$ cat src/rtl/store_write_buffer_if.sv
// Bus bundle for store_write_buffer: core store port, memory drain channel,
// load-forwarding lookup and occupancy. The buffer takes the slave side.
interface store_write_buffer_if #(
    parameter int DEPTH  = 4,
    parameter int ADDR_W = 32,
    parameter int DATA_W = 32
);
    localparam int CNT_W = $clog2(DEPTH) + 1;

    logic              MemWrite;
    logic [ADDR_W-1:0] DataAdr;
    logic [DATA_W-1:0] WriteData;
    logic              StoreStall;

    logic              mem_valid;
    logic              mem_ready;
    logic [ADDR_W-1:0] mem_addr;
    logic [DATA_W-1:0] mem_wdata;

    logic [ADDR_W-1:0] rd_addr;
    logic              rd_hit;
    logic [DATA_W-1:0] rd_data;

    logic [CNT_W-1:0]  count;

    modport master (
        output MemWrite, DataAdr, WriteData, mem_ready, rd_addr,
        input  StoreStall, mem_valid, mem_addr, mem_wdata, rd_hit, rd_data, count
    );

    modport slave (
        input  MemWrite, DataAdr, WriteData, mem_ready, rd_addr,
        output StoreStall, mem_valid, mem_addr, mem_wdata, rd_hit, rd_data, count
    );
endinterface

$ cat src/rtl/store_write_buffer.sv
// Posted-write FIFO between the core store port and data memory, with
// youngest-entry store-to-load forwarding. Optional: STORE_WB_COALESCE_EN.
module store_write_buffer #(
    parameter int DEPTH  = 4,
    parameter int ADDR_W = 32,
    parameter int DATA_W = 32
) (
    input  logic                 clk,
    input  logic                 reset,
    store_write_buffer_if.slave  bus
);
    localparam int PTR_W = $clog2(DEPTH);
    localparam int CNT_W = $clog2(DEPTH) + 1;

    logic [ADDR_W-1:0] r_addr_mem [DEPTH];
    logic [DATA_W-1:0] r_data_mem [DEPTH];
    logic [PTR_W-1:0]  r_head;
    logic [PTR_W-1:0]  r_tail;
    logic [CNT_W-1:0]  r_count;

    logic              w_full;
    logic              w_empty;
    logic              w_push;
    logic              w_pop;
    logic              w_coalesce;
    logic              w_hit;
    logic [DATA_W-1:0] w_rd_data;

    assign w_full  = (r_count == CNT_W'(DEPTH));
    assign w_empty = (r_count == '0);
    assign w_pop   = !w_empty && bus.mem_ready;

`ifdef STORE_WB_COALESCE_EN
    logic [PTR_W-1:0] w_youngest;
    assign w_youngest = r_tail - PTR_W'(1);
    // The youngest entry cannot absorb a store on the edge it leaves as head.
    assign w_coalesce = bus.MemWrite && !w_empty
                     && ((bus.DataAdr >> 2) == (r_addr_mem[w_youngest] >> 2))
                     && !((r_count == CNT_W'(1)) && w_pop);
`else
    assign w_coalesce = 1'b0;
`endif

    // Space freed by a same-cycle pop is not reused until the next cycle.
    assign w_push         = bus.MemWrite && !w_full && !w_coalesce;
    assign bus.StoreStall = bus.MemWrite && w_full && !w_coalesce;

    assign bus.mem_valid = !w_empty;
    assign bus.mem_addr  = w_empty ? '0 : r_addr_mem[r_head];
    assign bus.mem_wdata = w_empty ? '0 : r_data_mem[r_head];
    assign bus.count     = r_count;

    // NOTE: state uses non-blocking assignments so every register samples
    // pre-edge values, regardless of block ordering in simulation.
    always_ff @(posedge clk) begin
        if (reset) begin
            r_head  <= '0;
            r_tail  <= '0;
            r_count <= '0;
        end else begin
            if (w_push) begin
                r_tail <= r_tail + PTR_W'(1);
            end
            if (w_pop) begin
                r_head <= r_head + PTR_W'(1);
            end
            case ({w_push, w_pop})
                2'b10:   r_count <= r_count + CNT_W'(1);
                2'b01:   r_count <= r_count - CNT_W'(1);
                default: r_count <= r_count;
            endcase
        end
    end

    // NOTE: the entry storage is deliberately not reset; occupancy and the
    // pointers decide what is visible, so stale contents are never observed.
    always_ff @(posedge clk) begin
        if (w_push) begin
            r_addr_mem[r_tail] <= bus.DataAdr;
            r_data_mem[r_tail] <= bus.WriteData;
        end
`ifdef STORE_WB_COALESCE_EN
        else if (w_coalesce) begin
            r_data_mem[w_youngest] <= bus.WriteData;
        end
`endif
    end

    // Walk oldest to youngest so the last match seen is the youngest one.
    // NOTE: every always_comb output gets a default first so no latch is inferred.
    always_comb begin
        w_hit     = 1'b0;
        w_rd_data = '0;
        for (int k = 0; k < DEPTH; k++) begin
            if ((CNT_W'(k) < r_count)
                && ((bus.rd_addr >> 2) == (r_addr_mem[r_head + PTR_W'(k)] >> 2))) begin
                w_hit     = 1'b1;
                w_rd_data = r_data_mem[r_head + PTR_W'(k)];
            end
        end
    end

    assign bus.rd_hit  = w_hit;
    assign bus.rd_data = w_rd_data;
endmodule

$ cat src/flat_wrapper.sv
// flat-port wrapper written by rule: the top's interface ports become plain ports
module store_write_buffer_flat 
#(
    parameter int DEPTH  = 4,
    parameter int ADDR_W = 32,
    parameter int DATA_W = 32
)
  (clk, reset, bus_MemWrite, bus_DataAdr, bus_WriteData, bus_mem_ready, bus_rd_addr, bus_StoreStall, bus_mem_valid, bus_mem_addr, bus_mem_wdata, bus_rd_hit, bus_rd_data, bus_count);
  store_write_buffer_if #(.DEPTH(DEPTH), .ADDR_W(ADDR_W), .DATA_W(DATA_W)) bus_i ();
  input  logic clk;
  input  logic reset;
  input wire logic [$bits(bus_i.MemWrite)-1:0] bus_MemWrite;
  input wire logic [$bits(bus_i.DataAdr)-1:0] bus_DataAdr;
  input wire logic [$bits(bus_i.WriteData)-1:0] bus_WriteData;
  input wire logic [$bits(bus_i.mem_ready)-1:0] bus_mem_ready;
  input wire logic [$bits(bus_i.rd_addr)-1:0] bus_rd_addr;
  output wire logic [$bits(bus_i.StoreStall)-1:0] bus_StoreStall;
  output wire logic [$bits(bus_i.mem_valid)-1:0] bus_mem_valid;
  output wire logic [$bits(bus_i.mem_addr)-1:0] bus_mem_addr;
  output wire logic [$bits(bus_i.mem_wdata)-1:0] bus_mem_wdata;
  output wire logic [$bits(bus_i.rd_hit)-1:0] bus_rd_hit;
  output wire logic [$bits(bus_i.rd_data)-1:0] bus_rd_data;
  output wire logic [$bits(bus_i.count)-1:0] bus_count;
  assign bus_i.MemWrite = bus_MemWrite;
  assign bus_i.DataAdr = bus_DataAdr;
  assign bus_i.WriteData = bus_WriteData;
  assign bus_i.mem_ready = bus_mem_ready;
  assign bus_i.rd_addr = bus_rd_addr;
  assign bus_StoreStall = bus_i.StoreStall;
  assign bus_mem_valid = bus_i.mem_valid;
  assign bus_mem_addr = bus_i.mem_addr;
  assign bus_mem_wdata = bus_i.mem_wdata;
  assign bus_rd_hit = bus_i.rd_hit;
  assign bus_rd_data = bus_i.rd_data;
  assign bus_count = bus_i.count;
  store_write_buffer #(.DEPTH(DEPTH), .ADDR_W(ADDR_W), .DATA_W(DATA_W)) u_core (.clk(clk), .reset(reset), .bus(bus_i));
endmodule
$ cat config.mk
export PLATFORM = asap7
export DESIGN_NAME = store_write_buffer_flat
export DESIGN_NICKNAME = d
export VERILOG_FILES = /design/src/rtl/store_write_buffer_if.sv /design/src/rtl/store_write_buffer.sv /design/src/flat_wrapper.sv
export SDC_FILE = /design/constraint.sdc
export NUM_CORES = 1
export LEC_CHECK = 0
export BUFFER_PORTS_ARGS = -buffer_cell BUFx2_ASAP7_75t_R
export CAP_MARGIN = 20
export CORE_UTILIZATION = 38
export CORNER = TC
export DETAILED_ROUTE_END_ITERATION = 8
export PLACE_DENSITY = 0.62
export SLEW_MARGIN = 30
export SYNTH_ARGS = -nofsm -noshare
export SYNTH_HDL_FRONTEND = slang
export SYNTH_SLANG_ARGS = --single-unit
$ cat constraint.sdc
# times in ps, capacitances in fF
create_clock -name clk -period 710 [get_ports clk]
set_clock_uncertainty 5 [all_clocks]
set_input_delay 142 -clock clk [delete_from_list [all_inputs] [get_ports clk]]
set_output_delay 142 -clock clk [all_outputs]
set_load 2 [all_outputs]
### Yosys cells after proc, flatten, opt, wreduce, memory -nomap -nowiden

Memory sizes are Yosys's and may differ from the RTL's. A register that Yosys moved wholly into a read port is not among the register bits.
Index checks and enable logic that the tools add are counted.

| operators by class | value |
|---|---|
| order comparisons | 4 |
| reductions and logical operators | 11 |
| add/sub/neg operators | 6 |
| multiplexer cells | 17 |
| eq/ne operators | 7 |

Operators with widths:

| kind | number |
|---|---|
| 2-to-1 mux 32 bit | 6 |
| == test 30 bit | 4 |
| 2-to-1 mux 2 bit | 4 |
| logical AND 1 bit | 7 |
| < comparator 1 x 3 -> 1 bit (first input constant) | 2 |
| < comparator 2 x 3 -> 1 bit (first input constant) | 2 |
| 2-to-1 mux 1 bit | 6 |
| case mux 3 bit (2 select lines) | 1 |
| adder 2 x 1 -> 2 bit (second input constant) | 2 |
| adder 2 bit (second input constant) | 2 |
| adder 3 x 1 -> 3 bit (second input constant) | 1 |
| == test 3 bit (second input constant) | 1 |
| logical NOT 3 bit | 1 |
| subtractor 3 x 1 -> 3 bit (second input constant) | 1 |
| == test 2 x 1 -> 1 bit (second input constant) | 1 |
| == test 2 bit (second input constant) | 1 |
| logical NOT 1 bit | 2 |
| nonzero test 2 bit | 1 |

| word-level totals | value |
|---|---|
| memories | 2 |
| flip-flop bits (word level) | 7 |
| input port bits | 100 |
| bits in writable memories | 256 |

Memory list:

| memory | words | width | rd ports | clocked after Yosys merged registers in | write ports | RTL line | text |
|---|---|---|---|---|---|---|---|
| u_core.r_addr_mem | 4 | 32 | 4 | 1 | 1 | store_write_buffer.sv:15 | `logic [ADDR_W-1:0] r_addr_mem [DEPTH];` |
| u_core.r_data_mem | 4 | 32 | 4 | 1 | 1 | store_write_buffer.sv:16 | `logic [DATA_W-1:0] r_data_mem [DEPTH];` |

### Depth between registers and ports, before layout

Gate-level depths: netlist of run 1.
An unclocked memory read counts as a cell.

| depth | value |
|---|---|
| word-level depth | 7 |
| depth in mapped cells | 15 |
| gate-level depth less buffers | 9 |

### Least setup slack after synthesis of run 1

No wires, ideal clock.

| path | value |
|---|---|
| path kind | input to output |
| from | input bus_rd_addr[22] |
| to | output bus_rd_data[0] |
| setup slack | 49.4 ps |
| stages | 12 |
| arrival time | 513.6 ps |
| data required time | 563.0 ps |
| path buffers | 3 |
| path through | BUFx2 > AND2x2 > OA211x2 > AO21x1 > OR5x1 > OR5x1 > OR4x1 > OA33x2 > BUFx6f > BUFx12f > OAI21x1 > OA222x2 |

| on the way | value |
|---|---|
| cells in the longest elaborated chain, start to end | 6 |

RTL lines:

| what | RTL line | text |
|---|---|---|
| from (decl) | flat_wrapper.sv:16 | `input wire logic [$bits(bus_i.rd_addr)-1:0] bus_rd_addr;` |
| == test 30 bit | store_write_buffer.sv:96 | `&& ((bus.rd_addr >> 2) == (r_addr_mem[r_head + PTR_W'(k)] >> 2))) begin` |
| logical AND 1 bit | store_write_buffer.sv:96 |  |
| 2-to-1 mux 32 bit (3 in a row) | store_write_buffer.sv:95 | `if ((CNT_W'(k) < r_count)` |
| 2-to-1 mux 32 bit * | store_write_buffer.sv:95 |  |
| to (decl) | flat_wrapper.sv:22 | `output wire logic [$bits(bus_i.rd_data)-1:0] bus_rd_data;` |

Mark *: on every way between the ends. The rest lies on a longest branch, timed or not.

### Worst setup path after layout of run 1

| path | value |
|---|---|
| from | register u_core.r_head[1] |
| to | output bus_rd_data[1] |

| on the way | value |
|---|---|
| cells in the longest elaborated chain, start to end | 7 |

RTL lines:

| what | RTL line | text |
|---|---|---|
| from (decl) | store_write_buffer.sv:17 | `logic [PTR_W-1:0] r_head;` |
| from (signal assigned) | store_write_buffer.sv:65 | `r_head <= r_head + PTR_W'(1);` |
| adder 2 x 1 -> 2 bit | store_write_buffer.sv:96, store_write_buffer.sv:98 |  |
| memory read (4 x 32 bit) | - |  |
| == test 30 bit | store_write_buffer.sv:96 |  |
| logical AND 1 bit | store_write_buffer.sv:96 |  |
| 2-to-1 mux 32 bit (2 in a row) | store_write_buffer.sv:95 |  |
| 2-to-1 mux 32 bit * | store_write_buffer.sv:95 |  |

Marked as above.

==> results of run 1 <==
==> final timing paths <==
kind	start	to	slack, ps	cells after the start
worst max register to register	u_core.bus.count[2]	u_core.bus.count[1]	273	8
worst min-delay path	bus_DataAdr[5]	u_core.r_addr_mem[2][5]	66	2
worst min register to register	u_core.r_addr_mem[3][0]	u_core.r_addr_mem[3][0]	67	2
worst max-delay path	u_core.r_head[1]	bus_rd_data[1]	-75	14
==> worst reg2reg max path: cells and delay by family, from the launching register on <==
| family | cells | stage delay, ps |
|---|---|---|
| flops | 1 | 81 |
| xor+xnor | 1 | 34 |
| buf+inv | 2 | 88 |
| simple gates | 5 | 227 |
==> layout make-up <==
| cell class | instances | area, um^2 | share of cell area, % |
|---|---|---|---|
| tap | 268 | 7.81 | 2.20 |
| inverter | 170 | 7.81 | 2.20 |
| sequential | 265 | 77.4 | 21.8 |
| clock inverter | 7 | 1.08 | 0.303 |
| multi-input combinational | 2179 | 216 | 60.7 |
| clock buffer | 27 | 7.23 | 2.03 |
| timing repair buffer | 338 | 38.4 | 10.8 |
==> flip-flops by register name (all words and copies together), names as in the netlist, named ones only <==
name	cells
u_core.bus.count	3
u_core.r_addr_mem	128
u_core.r_data_mem	128
u_core.r_head	2
u_core.r_tail	2
==> routing by layer <==
layer | vias to the layer above | share of wire [%] | global-route usage [%]
M7 | - | 0 | 0
M6 | 0 | 0 | 0
M5 | 2 | 3.6 | 2.52
M4 | 199 | 10 | 2.66
M3 | 1490 | 47 | 21.4
M2 | 14400 | 39 | 26.1
M1 | 10100 | - | -
==> synthesized netlist by cell type, types with 9 or more instances <==
cell type             instances  area (um^2)
XOR2x2_ASAP7_75t_R           12         1.92
BUFx2_ASAP7_75t_R           219         16.0
OA21x2_ASAP7_75t_R          194         19.8
XNOR2x2_ASAP7_75t_R          52         8.34
OAI21x1_ASAP7_75t_R          71         8.28
AO221x1_ASAP7_75t_R           9         1.31
OR2x2_ASAP7_75t_R            36         3.15
AND3x1_ASAP7_75t_R           77         6.74
AO32x1_ASAP7_75t_R           14         1.63
OA222x2_ASAP7_75t_R          33         5.77
AOI211x1_ASAP7_75t_R          9         1.57
NOR2x1_ASAP7_75t_R          308         26.9
BUFx3_ASAP7_75t_R            18         1.57
AO21x1_ASAP7_75t_R          491         43.0
AO22x1_ASAP7_75t_R           20         2.62
OR5x1_ASAP7_75t_R            18         2.10
NAND2x1_ASAP7_75t_R         314         27.5
AND2x2_ASAP7_75t_R          224         19.6
OR3x1_ASAP7_75t_R            38         3.32
OAI22x1_ASAP7_75t_R          18         2.62
OR4x1_ASAP7_75t_R            20         2.04
INVx1_ASAP7_75t_R           169         7.39
DFFHQNx1_ASAP7_75t_R        265         77.3
OA211x2_ASAP7_75t_R         140         16.3
AOI21x1_ASAP7_75t_R          40         4.67
NOR3x1_ASAP7_75t_R           16         2.57
==> timing repair <==
| item | CTS | global route |
|---|---|---|
| hold buffers | 0 | 0 |
| resized for setup | 60 | 62 |
| gates cloned | 9 | 5 |
| setup buffers | 13 | 10 |
| pin swaps | 10 | 25 |
| setup endpoints to repair | 33 | 33 |
==> power groups by stage <==
stage / logic (W) / clock network (W) / registers, W
after floorplan: 0.00158 / 0 / 0.000908
after global placement: 0.00179 / 0 / 0.000944
after detailed placement: 0.00180 / 0 / 0.000941
after CTS: 0.00185 / 0.000405 / 0.000927
after global routing: 0.00198 / 0.000420 / 0.000941
final: 0.00190 / 0.000401 / 0.000928
==> kinds of logic after synthesis <==
| logic type | count (synthesis) | synth area share [%] |
|---|---|---|
| buffers and inverters | 421 | 8.55 |
| AOI/OAI and AO/OA | 1055 | 34.5 |
| xor gates and xnor gates | 64 | 3.21 |
| and+or+nand+nor | 1060 | 29.6 |
| DFF | 265 | 24.1 |
==> per-stage QoR <==
stage	setup WS (ps)	cells	setup TNS, ps	utilization, %	power, W
5_1_grt	-85.6	3254	-2619	42.5	0.00334
6_report	-74.8	3254	-2263	42.5	0.00323
2_1_floorplan	49.4	2865	0	-	0.00249
3_3_place_gp	6.62	3171	0	39.8	0.00274
3_5_place_dp	7.12	3173	0	39.8	0.00274
4_1_cts	-58.3	3229	-1769	41.5	0.00318
==> out/qor.tcl, run 1 <==
set qor(ant_nets) 0
set qor(cp.arrival_ps) 638
set qor(cts_tree) {done}
set qor(cpPeakStageDelay_ps) 83
set qor(slowest_stage) {DFFHQNx3_ASAP7_75t_R}
set qor(ys_seq_area_share_pct) 24.1
set qor(nets) 3073
set qor(final-max-slew-violation-count) 0
set qor(worst_path_dominant_cell_family) {simple AND/OR/NAND/NOR gates}
set qor(grt_start_max_net_pins) 191
set qor(power.sequential.fraction_pct) 28.7
set qor(antennaDiodeCount) 0
set qor(status) {finished, violations left}
set qor(synthDistinctLibCells) 41
set qor(p_int_w) 0.00196
set qor(final.min_clock_period_ps) 785
set qor(grt_setup_unrepaired) {true}
set qor(finalInstanceArea_um2) 356
set qor(number_of_buffers_inserted_during_clock_tree_synthesis) 19
set qor(holdCritPathClass) {input port to flip-flop}
set qor(routed-wl-m3_um) 4280
set qor(switching_share_of_total_power_pct) 39.4
set qor(clockBufferDepth) 3
set qor(die_height_um) 31.0
set qor(placedInstanceArea_um2) 334
set qor(start_util_pct) 38.2
set qor(gr-total-overflow) 0
set qor(worst_path_cell_trace) {INVx5 -> BUFx10 -> BUFx6f -> AND2x2 -> AO21x1 -> OR3x1 -> OR4x1 -> OR4x1 -> OR4x1 -> BUFx6f -> BUFx12f -> AND3x1 -> OA222x2 -> BUFx3}
set qor(floorplan.rows) 107
set qor(dr_total_vias) 26200
set qor(core-area_um2) 838
set qor(synth_flop_cell) {DFFHQNx1_ASAP7_75t_R}
set qor(yosysWarningCount) 1
set qor(worst_skew_pair.late_latency_ps) 94
set qor(cpMostUsedCell) {OR4x1_ASAP7_75t_R}
set qor(io-pin-count) 202
set qor(cp.buffers_inverters) 6
set qor(holdWs_ps) 66.3
set qor(grtUsageTotal_pct) 10.8
set qor(routed_wire_length_per_instance_um) 2.80
set qor(worst_setup_path_end_kind) {primary output}
set qor(syn-instance-count) 2865
set qor(dp_hpwl_um) 6310
set qor(pwr_density_cell_mw_per_mm2) 9090
set qor(count_of_endpoints_failing_setup_in_the_final_report) 33
set qor(number_of_port_buffers) 199
set qor(drc_violations_left) 0
set qor(clkPwrFrac_pct) 12.4
set qor(drive_above_1_share_pct) 36.6
set qor(wl_um) 9130
set qor(critical_path_required_ps) 563
set qor(viasPerCell) 8.05
set qor(netSwitchingPower_w) 0.00127
set qor(postSynthRegisterBits) 265
set qor(postSynthNetCount) 2965
set qor(flow.area_growth_from_synthesis_pct) 11.1
set qor(clock_sink_count) 265
set qor(combinationalPowerShare_pct) 58.9
set qor(vias_in_the_first_global_route) 21900
set qor(peakVddDrop_mv) 2.72
set qor(grt_pass1_wl_um) 13000
set qor(routedLengthm2_um) 3580
set qor(mostFrequentLayoutCells) {AO21x1_ASAP7_75t_R, NAND2x1_ASAP7_75t_R, NOR2x1_ASAP7_75t_R}
set qor(tritonroute_pass_1_iters) 6
set qor(max_slew_margin_pct) 26.3
set qor(layout_setup_ws_ps) -74.8
set qor(syn-mean-instance-area_um2) 0.112
set qor(worstMarginPinSlew_ps) 236
set qor(synth_area_um2) 320
set qor(wl_m4_um) 930
set qor(die_width_um) 31.0
set qor(min_period_over_period_pct) 111
set qor(drt_iter0_markers) 695
set qor(ctsRootBufferMaster) {BUFx8_ASAP7_75t_R}
set qor(crit_type) {flip-flop to primary output}
set qor(maxCapViolCount) 0
set qor(die-area_um2) 963
set qor(path_clk_slew_ps) 19
set qor(fmaxAchievable_ghz) 1.27
set qor(final-hold-violation-count) 0
set qor(filler_cell_count) 4442
set qor(setup.worst_path.start_class) {flip-flop}
set qor(finalWeightedCongestion) 0.625
set qor(htreeDepth) 1
set qor(postSynth.asyncResetShare_pct) 0
set qor(failed_checks) {negative setup slack}
set qor(worstPathMaxFanout) 32
set qor(p_leak_nw) 332
set qor(most_common_library_cell_in_the_layout_ignoring_fill_and_taps) {AO21x1_ASAP7_75t_R}
Note: power is estimated with default switching activity, not from simulation.
==> run 2, diff against run 1 <==
--- a/config.mk
+++ b/config.mk
@@ -10,7 +10,6 @@
 export CORE_UTILIZATION = 38
 export CORNER = TC
 export DETAILED_ROUTE_END_ITERATION = 8
-export PLACE_DENSITY = 0.62
 export SLEW_MARGIN = 30
 export SYNTH_ARGS = -nofsm -noshare
 export SYNTH_HDL_FRONTEND = slang
==> out/qor.tcl, run 2 (same netlist as run 1, synthesis figures left out) <==
set qor(worst_path_dominant_cell_family) {buffers and inverters}
set qor(flow.area_growth_from_synthesis_pct) 10.2
set qor(cp.arrival_ps) 638
set qor(vias_in_the_first_global_route) 23400
set qor(peakVddDrop_mv) 2.81
set qor(viasPerCell) 8.10
set qor(filler_cell_count) 4247
set qor(critical_path_required_ps) 563
set qor(gr-total-overflow) 0
set qor(grt_setup_unrepaired) {true}
set qor(slowest_stage) {DFFHQNx3_ASAP7_75t_R}
set qor(drt_iter0_markers) 606
set qor(path_clk_slew_ps) 15
set qor(mostFrequentLayoutCells) {AO21x1_ASAP7_75t_R, NAND2x1_ASAP7_75t_R, NOR2x1_ASAP7_75t_R}
set qor(detailedPlace.worstSlack_ps) 1.70
set qor(p_leak_nw) 325
set qor(grt_pass1_wl_um) 13400
set qor(cpMostUsedCell) {BUFx12f_ASAP7_75t_R}
set qor(die_width_um) 31.0
set qor(fmaxAchievable_ghz) 1.27
set qor(status) {finished, violations left}
set qor(cpPeakStageDelay_ps) 82
set qor(antennaDiodeCount) 0
set qor(drive_above_1_share_pct) 36.3
set qor(clock_sink_count) 265
set qor(number_of_port_buffers) 199
set qor(total_power_w) 0.00323
set qor(number_of_buffers_inserted_during_clock_tree_synthesis) 19
set qor(start_util_pct) 38.2
set qor(area_occupied_by_registers_um2) 77.4
set qor(max_slew_margin_pct) 25.5
set qor(count_of_endpoints_failing_setup_in_the_final_report) 33
set qor(core-area_um2) 838
set qor(worst_reg2reg_setup_slack_ps) 256
set qor(setup.worst_path.start_class) {flip-flop}
set qor(ctsRootBufferMaster) {BUFx8_ASAP7_75t_R}
set qor(routed_wire_length_per_instance_um) 2.86
set qor(htreeDepth) 1
set qor(worstMarginPinSlew_ps) 239
set qor(ant_nets) 0
set qor(wl_um) 9270
set qor(nets) 3064
set qor(floorplan.rows) 107
set qor(maxCapViolCount) 0
set qor(crit_type) {flip-flop to primary output}
set qor(finalWeightedCongestion) 0.633
set qor(io-pin-count) 202
set qor(tritonroute_pass_1_iters) 5
set qor(holdWs_ps) 67.4
set qor(dp_hpwl_um) 6660
set qor(drc_violations_left) 0
set qor(most_common_library_cell_in_the_layout_ignoring_fill_and_taps) {AO21x1_ASAP7_75t_R}
set qor(worstPathMaxFanout) 8
set qor(die-area_um2) 963
set qor(holdCritPathClass) {flip-flop to flip-flop}
set qor(worst_setup_path_end_kind) {primary output}
set qor(grtUsageTotal_pct) 11.1
set qor(cts_tree) {done}
set qor(worst_skew_pair.late_latency_ps) 92
set qor(hold_buffers) 0
set qor(layout_setup_ws_ps) -74.6
set qor(multi_input_comb_area_um2) 216
set qor(final.min_clock_period_ps) 785
set qor(final-hold-violation-count) 0
set qor(final-max-slew-violation-count) 0
set qor(cp.buffers_inverters) 7
set qor(pwr_density_cell_mw_per_mm2) 9140
set qor(die_height_um) 31.0
set qor(min_period_over_period_pct) 111
set qor(clockBufferDepth) 3
set qor(grt_start_max_net_pins) 85
set qor(worst_path_cell_trace) {BUFx12f -> BUFx12f -> BUFx12f -> AND2x4 -> AO21x1 -> XNOR2x2 -> OA21x2 -> OR5x1 -> OR4x1 -> OR4x2 -> BUFx12f -> BUFx3 -> BUFx12f -> OAI21x1 -> OA222x2 -> BUFx3}
set qor(dr_total_vias) 26300
set qor(post-route-util_pct) 42.1
set qor(failed_checks) {negative setup slack}
run 2: cell types whose count changed in the layout (fill, tap and decap cells not counted), sizes merged:
cell	delta
BUF	-9
CKINVDC	+1
INV	-1
run 2: through the flow:
stage	instances	setup TNS, ps	area (um^2)
after detailed placement	3170	0	333
after CTS	3226	-1918	349
after global placement	3170	0	333
final	3245	-2311	353
after global routing	3245	-2641	353
after floorplan	2865	0	320
run 2: final timing paths:
path	to	depth (start not counted)	startpoint
hold reg to reg	u_core.r_addr_mem[3][1]	2	u_core.r_addr_mem[3][1]
setup / recovery	bus_rd_data[27]	16	u_core.r_head[0]
setup reg to reg	u_core.bus.count[1]	8	u_core.bus.count[2]
hold / removal	u_core.r_addr_mem[3][1]	2	u_core.r_addr_mem[3][1]
run 2: worst reg2reg max path, stage delays in order (launching register included):
cell and delay, ps:
DFFHQNx1_ASAP7_75t_R 82, AND3x1_ASAP7_75t_R 73, INVx2_ASAP7_75t_R 23, BUFx3_ASAP7_75t_R 68
NAND2x1_ASAP7_75t_R 95, OR3x1_ASAP7_75t_R 30, AND2x2_ASAP7_75t_R 20, XNOR2x2_ASAP7_75t_R 34
AND2x2_ASAP7_75t_R 19
run 2: area by class of cell:
type | count | share of cell area (%)
tap | 268 | 2.21
multi-input combinational | 2179 | 61.2
clock buffer | 27 | 2.20
clock inverter | 7 | 0.401
sequential | 265 | 21.9
inverter | 170 | 2.21
timing repair buffer | 329 | 9.80
run 2: power breakdown:
part | switching [W] | internal [W] | total [W]
Clock | 0.000186 | 0.000239 | 0.000425
Combinational | 0.000881 | 0.000993 | 0.00187
Sequential | 0.000208 | 0.000719 | 0.000928
Total | 0.00127 | 0.00195 | 0.00323
run 2: layer usage:
metal	part of all wire, %	GRT usage [%]	wire length, um	vias up
M1	-	-	-	10000
M2	37	24.7	3390	14500
M3	49	23.4	4580	1567
M4	10	2.71	943	214
M5	3.8	2.71	348	2
M6	0.086	0.0968	8	0
M7	0	0	0	-
run 2: what timing repair did:
item,4_1_cts,5_1_grt
resized for setup,100,27
setup buffers,17,12
endpoints found under the setup margin,33,33
cloned,5,4
pin swaps,11,9
==> run 3, diff against run 2 <==
--- a/config.mk
+++ b/config.mk
@@ -6,10 +6,11 @@
 export NUM_CORES = 1
 export LEC_CHECK = 0
 export BUFFER_PORTS_ARGS = -buffer_cell BUFx2_ASAP7_75t_R
-export CAP_MARGIN = 20
+export CAP_MARGIN = 25
 export CORE_UTILIZATION = 38
 export CORNER = TC
 export DETAILED_ROUTE_END_ITERATION = 8
+export SKIP_CTS_REPAIR_TIMING = 1
 export SLEW_MARGIN = 30
 export SYNTH_ARGS = -nofsm -noshare
 export SYNTH_HDL_FRONTEND = slang
==> out/qor.tcl, run 3 (same netlist as run 1, synthesis figures left out) <==
set qor(clockBufferDepth) 3
set qor(number_of_buffers_inserted_during_clock_tree_synthesis) 19
set qor(ctsRootBufferMaster) {BUFx8_ASAP7_75t_R}
set qor(nets) 3041
set qor(worst_setup_path_end_kind) {primary output}
set qor(start_util_pct) 38.2
set qor(maxCapViolCount) 0
set qor(detailedPlace.worstSlack_ps) 1.70
set qor(filler_cell_count) 4218
set qor(dr_total_vias) 26300
set qor(failed_checks) {negative setup slack}
set qor(final-max-slew-violation-count) 0
set qor(htreeDepth) 1
set qor(dp_hpwl_um) 6660
set qor(crit-reg2reg-launch) {u_core.bus.count[2]}
set qor(pwr_density_cell_mw_per_mm2) 9220
set qor(count_of_endpoints_failing_setup_in_the_final_report) 33
set qor(switching_share_of_total_power_pct) 39.6
set qor(cp.arrival_ps) 630
set qor(totalNegativeSetupSlack_ps) -2028
set qor(finalWeightedCongestion) 0.633
set qor(fmaxAchievable_ghz) 1.29
set qor(ant_nets) 0
set qor(die-area_um2) 963
set qor(vias_in_the_first_global_route) 23200
set qor(grt_setup_unrepaired) {true}
set qor(clock_sink_count) 265
set qor(netSwitchingPower_w) 0.00127
set qor(max_slew_margin_pct) 20.0
set qor(floorplan.rows) 107
set qor(drive_above_1_share_pct) 35.8
set qor(critical_path_required_ps) 563
set qor(gr-total-overflow) 0
set qor(drt_iter0_markers) 543
set qor(core-area_um2) 838
set qor(die_height_um) 31.0
set qor(crit_type) {flip-flop to primary output}
set qor(final-hold-violation-count) 0
set qor(placedInstanceArea_um2) 333
set qor(grt_pass1_wl_um) 13300
set qor(wl_um) 9240
set qor(rr_worst_depth) 8
set qor(hold_depth) 2
set qor(mostFrequentLayoutCells) {AO21x1_ASAP7_75t_R, NAND2x1_ASAP7_75t_R, NOR2x1_ASAP7_75t_R}
set qor(viasPerCell) 8.18
set qor(most_common_library_cell_in_the_layout_ignoring_fill_and_taps) {AO21x1_ASAP7_75t_R}
set qor(hold-path-endpoint) {u_core.r_addr_mem[3][1]}
set qor(worstReg2RegEnd) {u_core.bus.count[1]}
set qor(path_clk_slew_ps) 15
set qor(peakVddDrop_mv) 2.78
set qor(total_power_w) 0.00321
set qor(worst_reg2reg_setup_slack_ps) 254
set qor(routed_wire_length_per_instance_um) 2.87
set qor(worstPathMaxFanout) 8
set qor(flow.area_growth_from_synthesis_pct) 8.64
set qor(area_occupied_by_registers_um2) 77.4
set qor(combinationalPowerShare_pct) 57.9
set qor(layout_setup_ws_ps) -66.7
set qor(p_leak_nw) 310
set qor(io-pin-count) 202
set qor(tritonroute_pass_1_iters) 4
set qor(multi_input_comb_area_um2) 216
set qor(cts_tree) {done}
set qor(worstMarginPinSlew_ps) 256
set qor(die_width_um) 31.0
set qor(hold_start) {u_core.r_addr_mem[3][1]}
set qor(number_of_port_buffers) 199
set qor(holdCritPathClass) {flip-flop to flip-flop}
set qor(min_period_over_period_pct) 109
set qor(finalInstanceArea_um2) 348
set qor(status) {finished, violations left}
set qor(post-route-util_pct) 41.5
set qor(final.min_clock_period_ps) 777
set qor(worst_skew_pair.late_latency_ps) 92
set qor(p_int_w) 0.00194
set qor(drc_violations_left) 0
set qor(grt_start_max_net_pins) 85
set qor(grtUsageTotal_pct) 10.9
set qor(clkPwrFrac_pct) 13.2
set qor(antennaDiodeCount) 0
set qor(power.sequential.fraction_pct) 28.9
set qor(setup.worst_path.start_class) {flip-flop}
## run 3: worst max path at each step
stage                          start              end  slack (ps)  cells after the start
floorplan            bus_rd_addr[22]   bus_rd_data[0]          49                     12
global placement    u_core.r_head[0]  bus_rd_data[11]           3                     12
detailed placement  u_core.r_head[0]  bus_rd_data[11]           2                     12
CTS                 u_core.r_head[0]  bus_rd_data[11]        -101                     12
global route        u_core.r_head[0]   bus_rd_data[7]         -77                     14
finish              u_core.r_head[0]   bus_rd_data[7]         -67                     14
## run 3: metrics by stage
stage / instances / hold slack, ps
floorplan: 2865 / 65.2
global placement: 3170 / 67.1
detailed placement: 3170 / 66.7
CTS: 3204 / 62.9
global route: 3222 / 63.3
finish: 3222 / 67.2
## run 3: layer usage
| metal | up-vias | routed length (um) | global-route usage [%] |
|---|---|---|---|
| M7 | - | 6 | 0 |
| M3 | 1615 | 4540 | 23.0 |
| M6 | 2 | 0 | 0 |
| M2 | 14500 | 3390 | 24.5 |
| M1 | 9993 | - | - |
| M5 | 4 | 362 | 2.80 |
| M4 | 229 | 945 | 2.76 |
## run 3: power groups by stage
| stage | combinational (W) | clock (W) | sequential [W] |
|---|---|---|---|
| global route | 0.00193 | 0.000442 | 0.000940 |
| global placement | 0.00178 | 0 | 0.000939 |
| CTS | 0.00181 | 0.000428 | 0.000929 |
| floorplan | 0.00158 | 0 | 0.000908 |
| detailed placement | 0.00180 | 0 | 0.000942 |
| finish | 0.00186 | 0.000425 | 0.000927 |
## run 3: final cells by class
| cell class | instances | share of cell area [%] |
|---|---|---|
| timing repair buffer | 306 | 8.60 |
| sequential | 265 | 22.2 |
| tap | 268 | 2.25 |
| clock inverter | 7 | 0.407 |
| multi-input combinational | 2179 | 62.0 |
| inverter | 170 | 2.25 |
| clock buffer | 27 | 2.23 |
## run 3: worst max-delay path, cell delays in order, from the launching register on
cell	delay, ps
DFFHQNx3_ASAP7_75t_R	76
BUFx12f_ASAP7_75t_R	27
BUFx6f_ASAP7_75t_R	26
OR2x2_ASAP7_75t_R	23
OA211x2_ASAP7_75t_R	37
AO21x1_ASAP7_75t_R	25
OR5x1_ASAP7_75t_R	47
OR5x1_ASAP7_75t_R	47
OR4x1_ASAP7_75t_R	47
OA33x2_ASAP7_75t_R	52
BUFx6f_ASAP7_75t_R	26
BUFx6f_ASAP7_75t_R	23
OAI21x1_ASAP7_75t_R	9
OA222x2_ASAP7_75t_R	35
BUFx2_ASAP7_75t_R	22
